### src/rtl/arb_pkg.sv
// Shared types and helpers for the round-robin hold arbiter.
// rr_pick is the scalar form of the rotate / find-first search.
package arb_pkg;

    typedef enum logic {
        IDLE = 1'b0,
        BUSY = 1'b1
    } state_t;

    localparam int N_REQ_DEFAULT    = 4;
    localparam int MAX_HOLD_DEFAULT = 16;

    typedef struct packed {
        logic       found;
        logic [2:0] idx;
    } pick_t;

    // First asserted request at or after ptr, wrapping at n (n <= 8).
    function automatic pick_t rr_pick(
        input logic [7:0] req,
        input logic [2:0] ptr,
        input int         n
    );
        pick_t r;
        int    pos;
        r = '0;
        for (int k = n - 1; k >= 0; k--) begin
            pos = int'(ptr) + k;
            if (pos >= n) begin
                pos = pos - n;
            end
            if (req[pos]) begin
                r.found = 1'b1;
                r.idx   = 3'(pos);
            end
        end
        return r;
    endfunction

endpackage

### src/rtl/rr_pick_comb.sv
// Combinational round-robin picker: rotate req so ptr sits at bit 0,
// find the lowest set bit, then map the offset back to a requester index.
module rr_pick_comb #(
    parameter int N_REQ = 4,
    parameter int ID_W  = 2
) (
    input  logic [N_REQ-1:0] req,
    input  logic [ID_W-1:0]  ptr,
    output logic             found,
    output logic [ID_W-1:0]  idx
);

    logic [N_REQ-1:0] w_rot;
    logic [ID_W:0]    w_off;
    logic [ID_W:0]    w_sum;

    // Rotate, find-first, un-rotate with explicit wrap at N_REQ.
    always_comb begin
        w_rot = N_REQ'({req, req} >> ptr);
        found = |w_rot;
        w_off = '0;
        for (int k = N_REQ - 1; k >= 0; k--) begin
            if (w_rot[k]) begin
                w_off = (ID_W+1)'(k);
            end
        end
        w_sum = {1'b0, ptr} + w_off;
        if (w_sum >= (ID_W+1)'(N_REQ)) begin
            w_sum = w_sum - (ID_W+1)'(N_REQ);
        end
        idx = w_sum[ID_W-1:0];
    end

endmodule

### src/rtl/rr_hold_arbiter.sv
// Round-robin arbiter that holds the grant until done, request drop,
// or the hold limit; one dead cycle follows every release.
module rr_hold_arbiter
    import arb_pkg::*;
#(
    parameter int N_REQ    = N_REQ_DEFAULT,
    parameter int ID_W     = 2,
    parameter int MAX_HOLD = MAX_HOLD_DEFAULT,
    parameter int CNT_W    = 5
) (
    input  logic             clk,
    input  logic             rst,
    input  logic [N_REQ-1:0] req,
    input  logic [N_REQ-1:0] done,
    output logic [N_REQ-1:0] grant,
    output logic             grant_valid,
    output logic [ID_W-1:0]  grant_id,
    output logic             timeout
);

    state_t           r_state, w_state_nx;
    logic [ID_W-1:0]  r_ptr, w_ptr_nx;
    logic [ID_W-1:0]  r_id, w_id_nx;
    logic [N_REQ-1:0] r_grant, w_grant_nx;
    logic [CNT_W-1:0] r_cnt, w_cnt_nx;
    logic             r_valid, w_valid_nx;
    logic             r_to, w_to_nx;
    logic             w_found;
    logic [ID_W-1:0]  w_pick_idx;
    logic             w_limit;
    logic             w_rel;

    rr_pick_comb #(
        .N_REQ (N_REQ),
        .ID_W  (ID_W)
    ) u_pick (
        .req   (req),
        .ptr   (r_ptr),
        .found (w_found),
        .idx   (w_pick_idx)
    );

    // Next-state, pointer, hold counter and registered output values.
    always_comb begin
        w_state_nx = r_state;
        w_ptr_nx   = r_ptr;
        w_id_nx    = r_id;
        w_grant_nx = r_grant;
        w_cnt_nx   = r_cnt;
        w_valid_nx = r_valid;
        w_to_nx    = 1'b0;
        w_limit    = (r_cnt == CNT_W'(MAX_HOLD - 1));
        w_rel      = done[r_id] | ~req[r_id] | w_limit;
        case (r_state)
            IDLE: begin
                w_grant_nx = '0;
                w_id_nx    = '0;
                w_valid_nx = 1'b0;
                if (w_found) begin
                    w_state_nx = BUSY;
                    w_grant_nx = N_REQ'(1) << w_pick_idx;
                    w_id_nx    = w_pick_idx;
                    w_valid_nx = 1'b1;
                    w_cnt_nx   = '0;
                end
            end
            BUSY: begin
                if (w_rel) begin
                    w_state_nx = IDLE;
                    w_grant_nx = '0;
                    w_id_nx    = '0;
                    w_valid_nx = 1'b0;
                    w_cnt_nx   = '0;
                    w_ptr_nx   = (r_id == ID_W'(N_REQ - 1)) ? '0
                                                              : r_id + 1'b1;
                    w_to_nx    = w_limit & ~done[r_id] & req[r_id];
                end else begin
                    w_cnt_nx = r_cnt + 1'b1;
                end
            end
            default: begin
                w_state_nx = IDLE;
            end
        endcase
    end

    // State and output registers, cleared asynchronously by rst.
    always_ff @(posedge clk or posedge rst) begin
        if (rst) begin
            r_state <= IDLE;
            r_ptr   <= '0;
            r_id    <= '0;
            r_grant <= '0;
            r_cnt   <= '0;
            r_valid <= 1'b0;
            r_to    <= 1'b0;
        end else begin
            r_state <= w_state_nx;
            r_ptr   <= w_ptr_nx;
            r_id    <= w_id_nx;
            r_grant <= w_grant_nx;
            r_cnt   <= w_cnt_nx;
            r_valid <= w_valid_nx;
            r_to    <= w_to_nx;
        end
    end

    assign grant       = r_grant;
    assign grant_valid = r_valid;
    assign grant_id    = r_id;
    assign timeout     = r_to;

endmodule

### config.mk
export PLATFORM = asap7
export DESIGN_NAME = rr_hold_arbiter
export DESIGN_NICKNAME = d
export VERILOG_FILES = /design/src/rtl/arb_pkg.sv /design/src/rtl/rr_pick_comb.sv /design/src/rtl/rr_hold_arbiter.sv
export SDC_FILE = /design/constraint.sdc
export NUM_CORES = 1
export LEC_CHECK = 0
export ABC_CLOCK_PERIOD_IN_PS = 500
export BUFFER_PORTS_ARGS = -buffer_cell BUFx2_ASAP7_75t_R
export CELL_PAD_IN_SITES_DETAIL_PLACEMENT = 0
export CELL_PAD_IN_SITES_GLOBAL_PLACEMENT = 2
export CORE_MARGIN = 1
export CORE_UTILIZATION = 39
export CORNER = BC
export CTS_BUF_LIST = BUFx8_ASAP7_75t_R BUFx16f_ASAP7_75t_R
export CTS_CLUSTER_DIAMETER = 10
export DETAILED_ROUTE_END_ITERATION = 8
export GPL_TIMING_DRIVEN = 0
export PLACE_DENSITY_LB_ADDON = 0.1
export SLEW_MARGIN = 20
export SYNTH_ARGS = -nofsm -noshare
export SYNTH_HDL_FRONTEND = slang
export SYNTH_SLANG_ARGS = --single-unit
### constraint.sdc
# times in ps, capacitances in fF
create_clock -name clk -period 500 [get_ports clk]
set_clock_uncertainty 20 [all_clocks]
set_input_delay 25 -clock clk [delete_from_list [all_inputs] [get_ports clk]]
set_output_delay 25 -clock clk [all_outputs]
set_load 3 [all_outputs]
==> impl_metrics.json, run 1 <==
{
  "netlist_instances": 106,
  "fin_crit_ps": 202,
  "rrSetupSlack_ps": 298,
  "ioPinCount": 18,
  "period_share_pct": 40.4,
  "dp_hpwl_um": 207,
  "cts.sinks": 16,
  "rsz0062_at_grt": "false",
  "timing.hold.ws_ps": 5.95,
  "multiInputGateArea_um2": 6.62,
  "crit_chain": "OR3x1 > OR3x1 > INVx1 > OR3x1 > BUFx6f > OAI22x1",
  "crit_path_max_fanout": 7,
  "cts_tree": "built",
  "path_buf_inv": 2,
  "setup_viol": 0,
  "relSlewSlack_pct": 68.2,
  "firstDrtPassIters": 3,
  "ys_types": 26,
  "num_vias": 1048,
  "initial_utilization_pct": 40.1,
  "report.final.slew_viol_count": 0,
  "wl_m3_um": 123,
  "die_area_um2": 65.2,
  "wl_m4_um": 15,
  "crit_path_frequent_cell": "OR3x1",
  "crit_type": "reg2reg",
  "design_area_um2": 18.4,
  "antenna_left": 0,
  "critPathTopFamily": "simple AND/OR/NAND/NOR gates",
  "power_uw": 246,
  "ir_drop_mv": 3.32,
  "syn_to_final_growth_pct": 27.4,
  "crit_path_end": "grant[1]$_DFFE_PP0P_",
  "port_buffers": 17,
  "globalplace.congestion": 0.467,
  "grt_pass1_wl_um": 462,
  "drt-initial-drc-count": 57,
  "rows": 22,
  "die_w_um": 8.08,
  "htreeDepth": 1,
  "layout.area.seq_um2": 6.07,
  "ctsLongestPathBuffers": 2,
  "cp.arrival_ps": 210,
  "place_area_um2": 17.6,
  "clock_latency_ps": 33,
  "place_ws_ps": 302,
  "grt_use_total_pct": 5.52,
  "setup_ws_ps": 298,
  "final_layout_size_suffix_gt1_share_pct": 29.4,
  "worst-r2r-cell-count": 6,
  "tightest_slew_ps": 102,
  "grt_pass1_vias": 1003,
  "via_per_inst": 5.60,
  "hold_class": "in2async",
  "finalHoldViolCount": 0,
  "synth-seq-cells": 16,
  "pwr_density_cell_nw_per_um2": 13400,
  "drc": 0,
  "fillers": 212,
  "required_ps": 508,
  "endpoint_kind": "flop",
  "crit_start": "r_cnt[0]$_DFFE_PP0P_",
  "die_h_um": 8.08,
  "start_kind": "flop",
  "wire_per_inst_um": 1.40,
  "grt_max_degree": 17,
  "wirelength_um": 262,
  "critPathMaxStageDelay_ps": 53,
  "drv_cap": 0,
  "r2r_end": "grant[1]$_DFFE_PP0P_",
  "leakage_nw": 8.76,
  "syn_area_um2": 14.4,
  "cts_buffers": 3,
  "cts_root_buffer": "BUFx8",
  "cp_slowest_cell": "DFFASRHQNx1",
  "nNetsFinal": 154,
  "grt_overflow_total": 0,
  "core_area_um2": 35.9,
  "fin_setup_tns_ps": 0,
  "outcome": "completed",
  "wl_m2_um": 109,
  "cts_setup_buffers": 0,
  "ys_seq_area_share_pct": 42.1,
  "max_freq_mhz": 4950,
  "path_clk_slew_ps": 10,
  "crit_cells": 6,
  "yosysWarnings": 1,
  "diodes": 0,
  "r2r-start": "r_cnt[0]$_DFFE_PP0P_",
  "syn_area_per_cell_um2": 0.136
}
[metal layers]
| layer | track usage, % | up-vias | share of wire, % |
|---|---|---|---|
| M7 | 0 | - | 0 |
| M6 | 0 | 0 | 0 |
| M5 | 2.71 | 0 | 5.0 |
| M4 | 1.57 | 14 | 5.7 |
| M3 | 10.2 | 49 | 47 |
| M2 | 12.8 | 561 | 42 |
| M1 | - | 424 | - |
[worst register-to-register path: stages (launching register included)]
cell and delay [ps]:
DFFASRHQNx1 53, OR3x1 34, OR3x1 30, INVx1 16
OR3x1 16, BUFx6f 16, OAI22x1 11
[where the power goes]
group / total, mW / switching (mW) / internal, mW
clock network: 0.0528 / 0.0167 / 0.0361
logic: 0.119 / 0.0669 / 0.0524
registers: 0.0735 / 0.0134 / 0.0601
total: 0.246 / 0.0970 / 0.148
[Yosys cell counts, drive strengths merged]
library cell | n | share of area [%]
OA211 | 4 | 3.2
AND2 | 4 | 2.4
AND5 | 1 | 0.81
XNOR2 | 2 | 2.2
AO32 | 2 | 1.6
OA21 | 1 | 0.71
AND3 | 3 | 1.8
AOI21 | 4 | 3.2
AND4 | 5 | 3.5
INV | 25 | 8.6
DFFASRHQN | 16 | 42
OAI22 | 2 | 2.0
TIEHI | 1 | 0.30
NAND2 | 4 | 2.8
OR4 | 6 | 4.4
AO31 | 1 | 1.6
NOR2 | 3 | 1.8
OAI21 | 4 | 3.2
BUF | 3 | 3.0
AO21 | 4 | 2.5
AO221 | 3 | 3.0
OR3 | 8 | 4.9
[layout make-up]
type                    count  area share (%)
repair buffers             18            7.15
tie cells                  16            3.81
inverters                  25            6.75
flip-flops and latches     16            33.0
plain buffers               3            2.38
clock buffers               4            3.81
multi-input cells          61            36.1
well taps                  44            6.99
[how the worst min path moves through the flow]
stage                                   end  slack (ps)  cells past startpoint
global route           grant[1]$_DFFE_PP0P_           9                      4
global placement       grant[0]$_DFFE_PP0P_          18                      1
finish              grant_valid$_DFFE_PP0P_           6                      3
CTS                    r_cnt[1]$_DFFE_PP0P_           7                      3
floorplan              grant[0]$_DFFE_PP0P_          12                      1
detailed placement     grant[0]$_DFFE_PP0P_          18                      1
[stage by stage]
step           utilization (%)  instances
2_1_floorplan                -        121
3_3_place_gp              48.9        182
3_5_place_dp              48.9        182
4_1_cts                   51.1        187
5_1_grt                   51.1        187
6_report                  51.1        187
[registers in the layout, indices dropped and copies added, names as in the netlist]
| signal | flops |
|---|---|
| r_cnt | 5 |
| grant | 4 |
| grant_id | 2 |
| r_ptr | 2 |
| grant_valid | 1 |
| r_state | 1 |
| timeout | 1 |
[repair_timing]
action | in CTS | in global routing
endpoints found under the hold margin | 16 | 0
setup endpoints to repair | 0 | 0
resized for setup | 0 | 0
hold buffers | 1 | 0
[cells in the final DEF (no fill, tap or decap), types with 3 or more instances in the layout]
cell         netlist  layout
AND2x2             4       4
DFFASRHQNx1       16      16
INVx1             23      23
NAND2x1            3       3
OA211x2            4       4
AOI21x1            4       4
OR3x1              8       8
OR4x1              5       5
TIEHIx1            1      16
BUFx6f             3       3
AND4x1             5       5
BUFx2              0      18
AND3x1             3       3
OAI21x1            4       4
BUFx8              0       4
NOR2x1             3       3
AO21x1             3       3
AO221x1            3       3
[cell families after synthesis]
| logic type | synth area share (%) |
|---|---|
| AND/OR/NAND/NOR | 22.5 |
| buffers and inverters | 11.6 |
| AO/OA/AOI/OAI | 21.3 |
| flip-flops | 42.1 |
| XOR/XNOR | 2.23 |
| other | 0.304 |
No activity file was read; power rests on OpenSTA's default activity.
==> run 2, diff against run 1 <==
ABC_CLOCK_PERIOD_IN_PS = 160   (was 500)
CORE_UTILIZATION = 33   (was 39)
clock period = 160 ps   (was 500 ps; I/O delays follow)
==> run 2 against run 1 <==
- the flow now finishes with violations (negative setup slack)
- hold slack worse by 4.2 ps
- total power rose to 3.2 times the previous value
- first-iteration DRC count down 88%
- worst setup slack lost 330 ps
- via count up 9.2%
- fmax grew 4.3%
- count of clock-buffer cells in the layout down 1
- clock power increased to 2.5 times the previous value
- routed wire length rose by 12%
- global-route usage fell by 0.54 points
- critical path depth increased by 1
- combinational power increased to 3.5 times the previous value
- largest power group unchanged
- highest routed layer unchanged
==> impl_metrics.json, run 2 (synthesis gave the netlist of run 1 again) <==
{
  "outcome": "complete, but fails checks",
  "violations": "negative setup slack",
  "crit_type": "reg2reg",
  "port_buffers": 17,
  "globalplace.congestion": 0.480,
  "num_vias": 1144,
  "critPathMaxStageDelay_ps": 43,
  "final_cell_mix": "BUFx2, INVx1, DFFASRHQNx1, TIEHIx1, BUFx3",
  "critPathTopFamily": "simple AND/OR/NAND/NOR gates",
  "rsz0062_at_grt": "true",
  "wire_per_inst_um": 1.43,
  "wl_m4_um": 14,
  "grt_pass1_vias": 1084,
  "antenna_left": 0,
  "ir_drop_mv": 8.51,
  "cts.sinks": 16,
  "period_share_pct": 121,
  "dp.cells": 186,
  "syn_to_final_growth_pct": 35.8,
  "setup_ws_ps": -33.5,
  "finalHoldViolCount": 0,
  "setup_viol": 16,
  "grt_pass1_wl_um": 471,
  "crit_chain": "BUFx6f > INVx6 > OR4x1 > AND4x1 > OR3x1 > BUFx6f > OAI21x1",
  "tightest_slew_ps": 101,
  "relSlewSlack_pct": 68.5,
  "diodes": 0,
  "drv_cap": 0,
  "drc": 0,
  "leakage_nw": 10.1,
  "drt-initial-drc-count": 7,
  "initial_utilization_pct": 34.0,
  "endpoint_kind": "flop",
  "start_kind": "flop",
  "ioPinCount": 18,
  "pwr_density_cell_nw_per_um2": 39600,
  "nNetsFinal": 169,
  "core_area_um2": 42.3,
  "htreeDepth": 1,
  "clock_latency_ps": 33,
  "crit_path_frequent_cell": "BUFx6f",
  "grt_use_total_pct": 4.97,
  "cts_buffers": 3,
  "fin_setup_tns_ps": -447,
  "largest_reg_flops": 5,
  "final_layout_size_suffix_gt1_share_pct": 36.9,
  "die_w_um": 8.61,
  "rows": 24,
  "fin_crit_ps": 193,
  "wirelength_um": 293,
  "cts_tree": "built",
  "max_freq_mhz": 5170,
  "regMostFlops": "r_cnt",
  "firstDrtPassIters": 2,
  "final_common_cell": "BUFx2",
  "dp_hpwl_um": 219,
  "crit_path_max_fanout": 7,
  "required_ps": 160,
  "wl_m2_um": 120,
  "die_area_um2": 74.1,
  "grt_overflow_total": 0,
  "cts_root_buffer": "BUFx8",
  "cp_slowest_cell": "DFFASRHQNx1",
  "path_clk_slew_ps": 10,
  "place_area_um2": 17.7,
  "design_area_um2": 19.6,
  "cp.arrival_ps": 193,
  "die_h_um": 8.61,
  "report.final.slew_viol_count": 0,
  "fin_cells": 205,
  "grt_max_degree": 17,
  "power_uw": 775,
  "wl_m3_um": 143,
  "timing.hold.ws_ps": 1.72,
  "via_per_inst": 5.58,
  "ctsLongestPathBuffers": 2,
  "hold_class": "in2reg",
  "path_buf_inv": 3
}
-- run 2: changes by cell type in the layout (fill, tap and decap cells not counted), sizes merged --
| cell | delta |
|---|---|
| BUF | +14 |
-- run 2: worst paths after layout --
check                                             start                       to  slack, ps  depth (start not counted)
worst max-delay path            grant_id[1]$_DFFE_PP0P_  grant_id[1]$_DFFE_PP0P_        -33                          7
worst min-delay path                             req[2]     grant[1]$_DFFE_PP0P_          2                          4
worst max register to register  grant_id[1]$_DFFE_PP0P_  grant_id[1]$_DFFE_PP0P_        -33                          7
worst min register to register     grant[2]$_DFFE_PP0P_     grant[2]$_DFFE_PP0P_         18                          1
max in group asynchronous                           rst        timeout$_DFF_PP0_        101                          4
min in group asynchronous                           rst     grant[0]$_DFFE_PP0P_          2                          4
-- run 2: worst register-to-register path: stages, from the launching register on --
cell,delay [ps]
DFFASRHQNx1,43
BUFx6f,18
INVx6,8
OR4x1,26
AND4x1,15
OR3x1,23
BUFx6f,17
OAI21x1,11
-- run 2: timing repair --
item / 4_1_cts / 5_1_grt
hold endpoints to repair: 19 / 0
pin swaps: 2 / 5
hold buffers: 6 / 0
setup buffers: 6 / 4
gates resized for setup: 0 / 1
setup endpoints to repair: 16 / 16
-- run 2: metrics by stage --
| step | util [%] | setup slack [ps] |
|---|---|---|
| floorplan | - | -26.9 |
| global placement | 41.8 | -34.7 |
| detailed placement | 41.8 | -33.6 |
| CTS | 45.4 | -33.8 |
| global route | 46.2 | -37.7 |
| finish | 46.2 | -33.5 |
-- run 2: layer usage --
layer	global-route usage [%]	share of wire [%]
M2	10.3	41
M4	1.43	4.8
M7	0	0
M5	2.41	4.8
M3	10.0	49
M6	0	0
-- run 2: area by class of cell --
cell class	instances	area (um2)
flip-flops and latches	16	6.07
clock buffers	3	0.525
repair buffers	33	2.55
fillers	251	22.8
multi-input cells	61	6.63
inverters	25	1.25
tie cells	16	0.700
well taps	48	1.40
plain buffers	3	0.437
-- run 2: report_power, final --
part / internal, mW / total, mW / switching, mW / leakage (nW)
logic: 0.193 / 0.414 / 0.221 / 7.95
clock network: 0.0850 / 0.133 / 0.0479 / 0.457
registers: 0.188 / 0.228 / 0.0401 / 1.73
total: 0.466 / 0.775 / 0.309 / 10.1
==> run 3, diff against run 2 <==
CORE_ASPECT_RATIO = 0.6   (was unset)
==> run 3 against run 2 <==
- the run still ends with negative setup slack unresolved
- via count fell by 0.44%
- total power rose by 3.9%
- final cell count fell by 7.3%
- utilization barely moved
- sequential share of layout area rose by 0.85 points
- first-iteration DRC count rose to 4.4 times the previous value
- highest routed layer unchanged
- design area fell by 2.7%
- count of clock-buffer cells in the layout rose by 1
- fmax rose by 0.90%
==> impl_metrics.json, run 3 (synthesis gave the netlist of run 1 again) <==
{
  "outcome": "complete, but fails checks",
  "violations": "negative setup slack",
  "path_clk_slew_ps": 10,
  "drc": 0,
  "core_area_um2": 41.2,
  "cp.arrival_ps": 192,
  "p_comb_share_pct": 51.3,
  "r2r-start": "grant_id[1]$_DFFE_PP0P_",
  "wire_per_inst_um": 1.63,
  "dp_hpwl_um": 235,
  "grt_use_total_pct": 5.30,
  "drt-initial-drc-count": 31,
  "grt_overflow_total": 0,
  "final_cell_mix": "BUFx2, INVx1, DFFASRHQNx1, TIEHIx1, OR3x1",
  "globalplace.congestion": 0.485,
  "syn_to_final_growth_pct": 32.2,
  "wirelength_um": 309,
  "num_vias": 1139,
  "final_layout_size_suffix_gt1_share_pct": 35.7,
  "p_int_uw": 488,
  "finalHoldViolCount": 0,
  "timing.hold.ws_ps": 0.761,
  "crit_type": "reg2reg",
  "regMostFlops": "r_cnt",
  "tightest_slew_ps": 101,
  "largest_reg_flops": 5,
  "fillers": 228,
  "ir_drop_mv": 9.35,
  "nNetsFinal": 165,
  "rows": 18,
  "die_w_um": 10.5,
  "leakage_nw": 9.75,
  "antenna_left": 0,
  "ctsLongestPathBuffers": 2,
  "setup_ws_ps": -31.8,
  "period_share_pct": 120,
  "drv_cap": 0,
  "switchingPower_uw": 317,
  "fin_crit_ps": 192,
  "start_kind": "flop",
  "grt_max_degree": 17,
  "clkPwrFrac_pct": 20.6,
  "htreeDepth": 1,
  "p_sw_share_pct": 39.4,
  "diodes": 0,
  "grt_pass1_wl_um": 497,
  "report.final.slew_viol_count": 0,
  "cts.sinks": 16,
  "crit_start": "grant_id[1]$_DFFE_PP0P_",
  "die_h_um": 7.12,
  "via_per_inst": 5.99,
  "initial_utilization_pct": 35.0,
  "endpoint_kind": "flop",
  "clock_latency_ps": 33,
  "hold_class": "in2async",
  "port_buffers": 17,
  "max_freq_mhz": 5210,
  "cts_tree": "built",
  "firstDrtPassIters": 3,
  "seqPwrFrac_pct": 28.2,
  "grt_pass1_vias": 1070,
  "rsz0062_at_grt": "true",
  "relSlewSlack_pct": 68.5,
  "fin_setup_tns_ps": -429,
  "crit_path_max_fanout": 7,
  "cts_root_buffer": "BUFx8",
  "cts_buffers": 3,
  "setup_viol": 16,
  "pwr_density_cell_nw_per_um2": 42300,
  "required_ps": 160,
  "die_area_um2": 74.9,
  "final_common_cell": "BUFx2",
  "ioPinCount": 18
}
## run 3: worst paths after layout
| path | end | slack [ps] | cells after the start |
|---|---|---|---|
| worst max-delay path | r_cnt[0]$_DFFE_PP0P_ | -32 | 7 |
| worst min register to register | grant[1]$_DFFE_PP0P_ | 18 | 1 |
| max in group asynchronous | r_ptr[1]$_DFFE_PP0P_ | 101 | 4 |
| worst min-delay path | timeout$_DFF_PP0_ | 0.8 | 4 |
| worst max register to register | r_cnt[0]$_DFFE_PP0P_ | -32 | 7 |
| min in group clk | grant[1]$_DFFE_PP0P_ | 4 | 4 |
## run 3: metal layers
layer | vias to the layer above | wire length, um | global-route usage [%]
M1 | 446 | - | -
M2 | 618 | 144 | 13.0
M3 | 59 | 133 | 9.37
M4 | 16 | 21 | 2.28
M5 | 0 | 10 | 1.29
M6 | 0 | 0 | 0
M7 | - | 0 | 0
## run 3: power groups by stage
stage | clock [mW] | sequential (mW) | combinational [mW]
after floorplan | 0 | 0.228 | 0.311
after global placement | 0 | 0.232 | 0.380
after detailed placement | 0 | 0.232 | 0.380
after CTS | 0.167 | 0.226 | 0.413
after global routing | 0.173 | 0.229 | 0.430
final | 0.166 | 0.227 | 0.413
## run 3: critical path: stages (launching register included)
cell and delay, ps:
DFFASRHQNx1 42, BUFx6f 17, INVx6 6, OR4x1 26
AND4x1 15, OR3x1 23, BUFx6f 17, OAI21x1 10
## run 3: cell type report
type	instances	area [um2]	area share, %
tap	36	1.05	5.51
timing repair buffer	29	2.20	11.6
sequential	16	6.07	31.9
inverter	25	1.25	6.58
tie	16	0.700	3.68
multi-input combinational	61	6.63	34.8
buffer	3	0.437	2.30
clock buffer	4	0.700	3.68
## run 3: what timing repair did
action / 4_1_cts / 5_1_grt
setup buffers: 6 / 0
pin swaps: 6 / 4
hold buffers: 6 / 0
setup endpoints to repair: 16 / 16
endpoints found under the hold margin: 19 / 0
gates resized for setup: 1 / 0
## run 3: metrics by stage
step | cell area (um2) | util (%) | setup slack [ps] | power [mW] | cells
3_3_place_gp | 17.4 | 42.1 | -35.3 | 0.612 | 174
5_1_grt | 19.0 | 46.2 | -34.6 | 0.833 | 190
6_report | 19.0 | 46.2 | -31.8 | 0.805 | 190
2_1_floorplan | 15.1 | - | -26.9 | 0.539 | 121
3_5_place_dp | 17.4 | 42.1 | -35.2 | 0.613 | 174
4_1_cts | 19.0 | 46.2 | -31.3 | 0.807 | 190
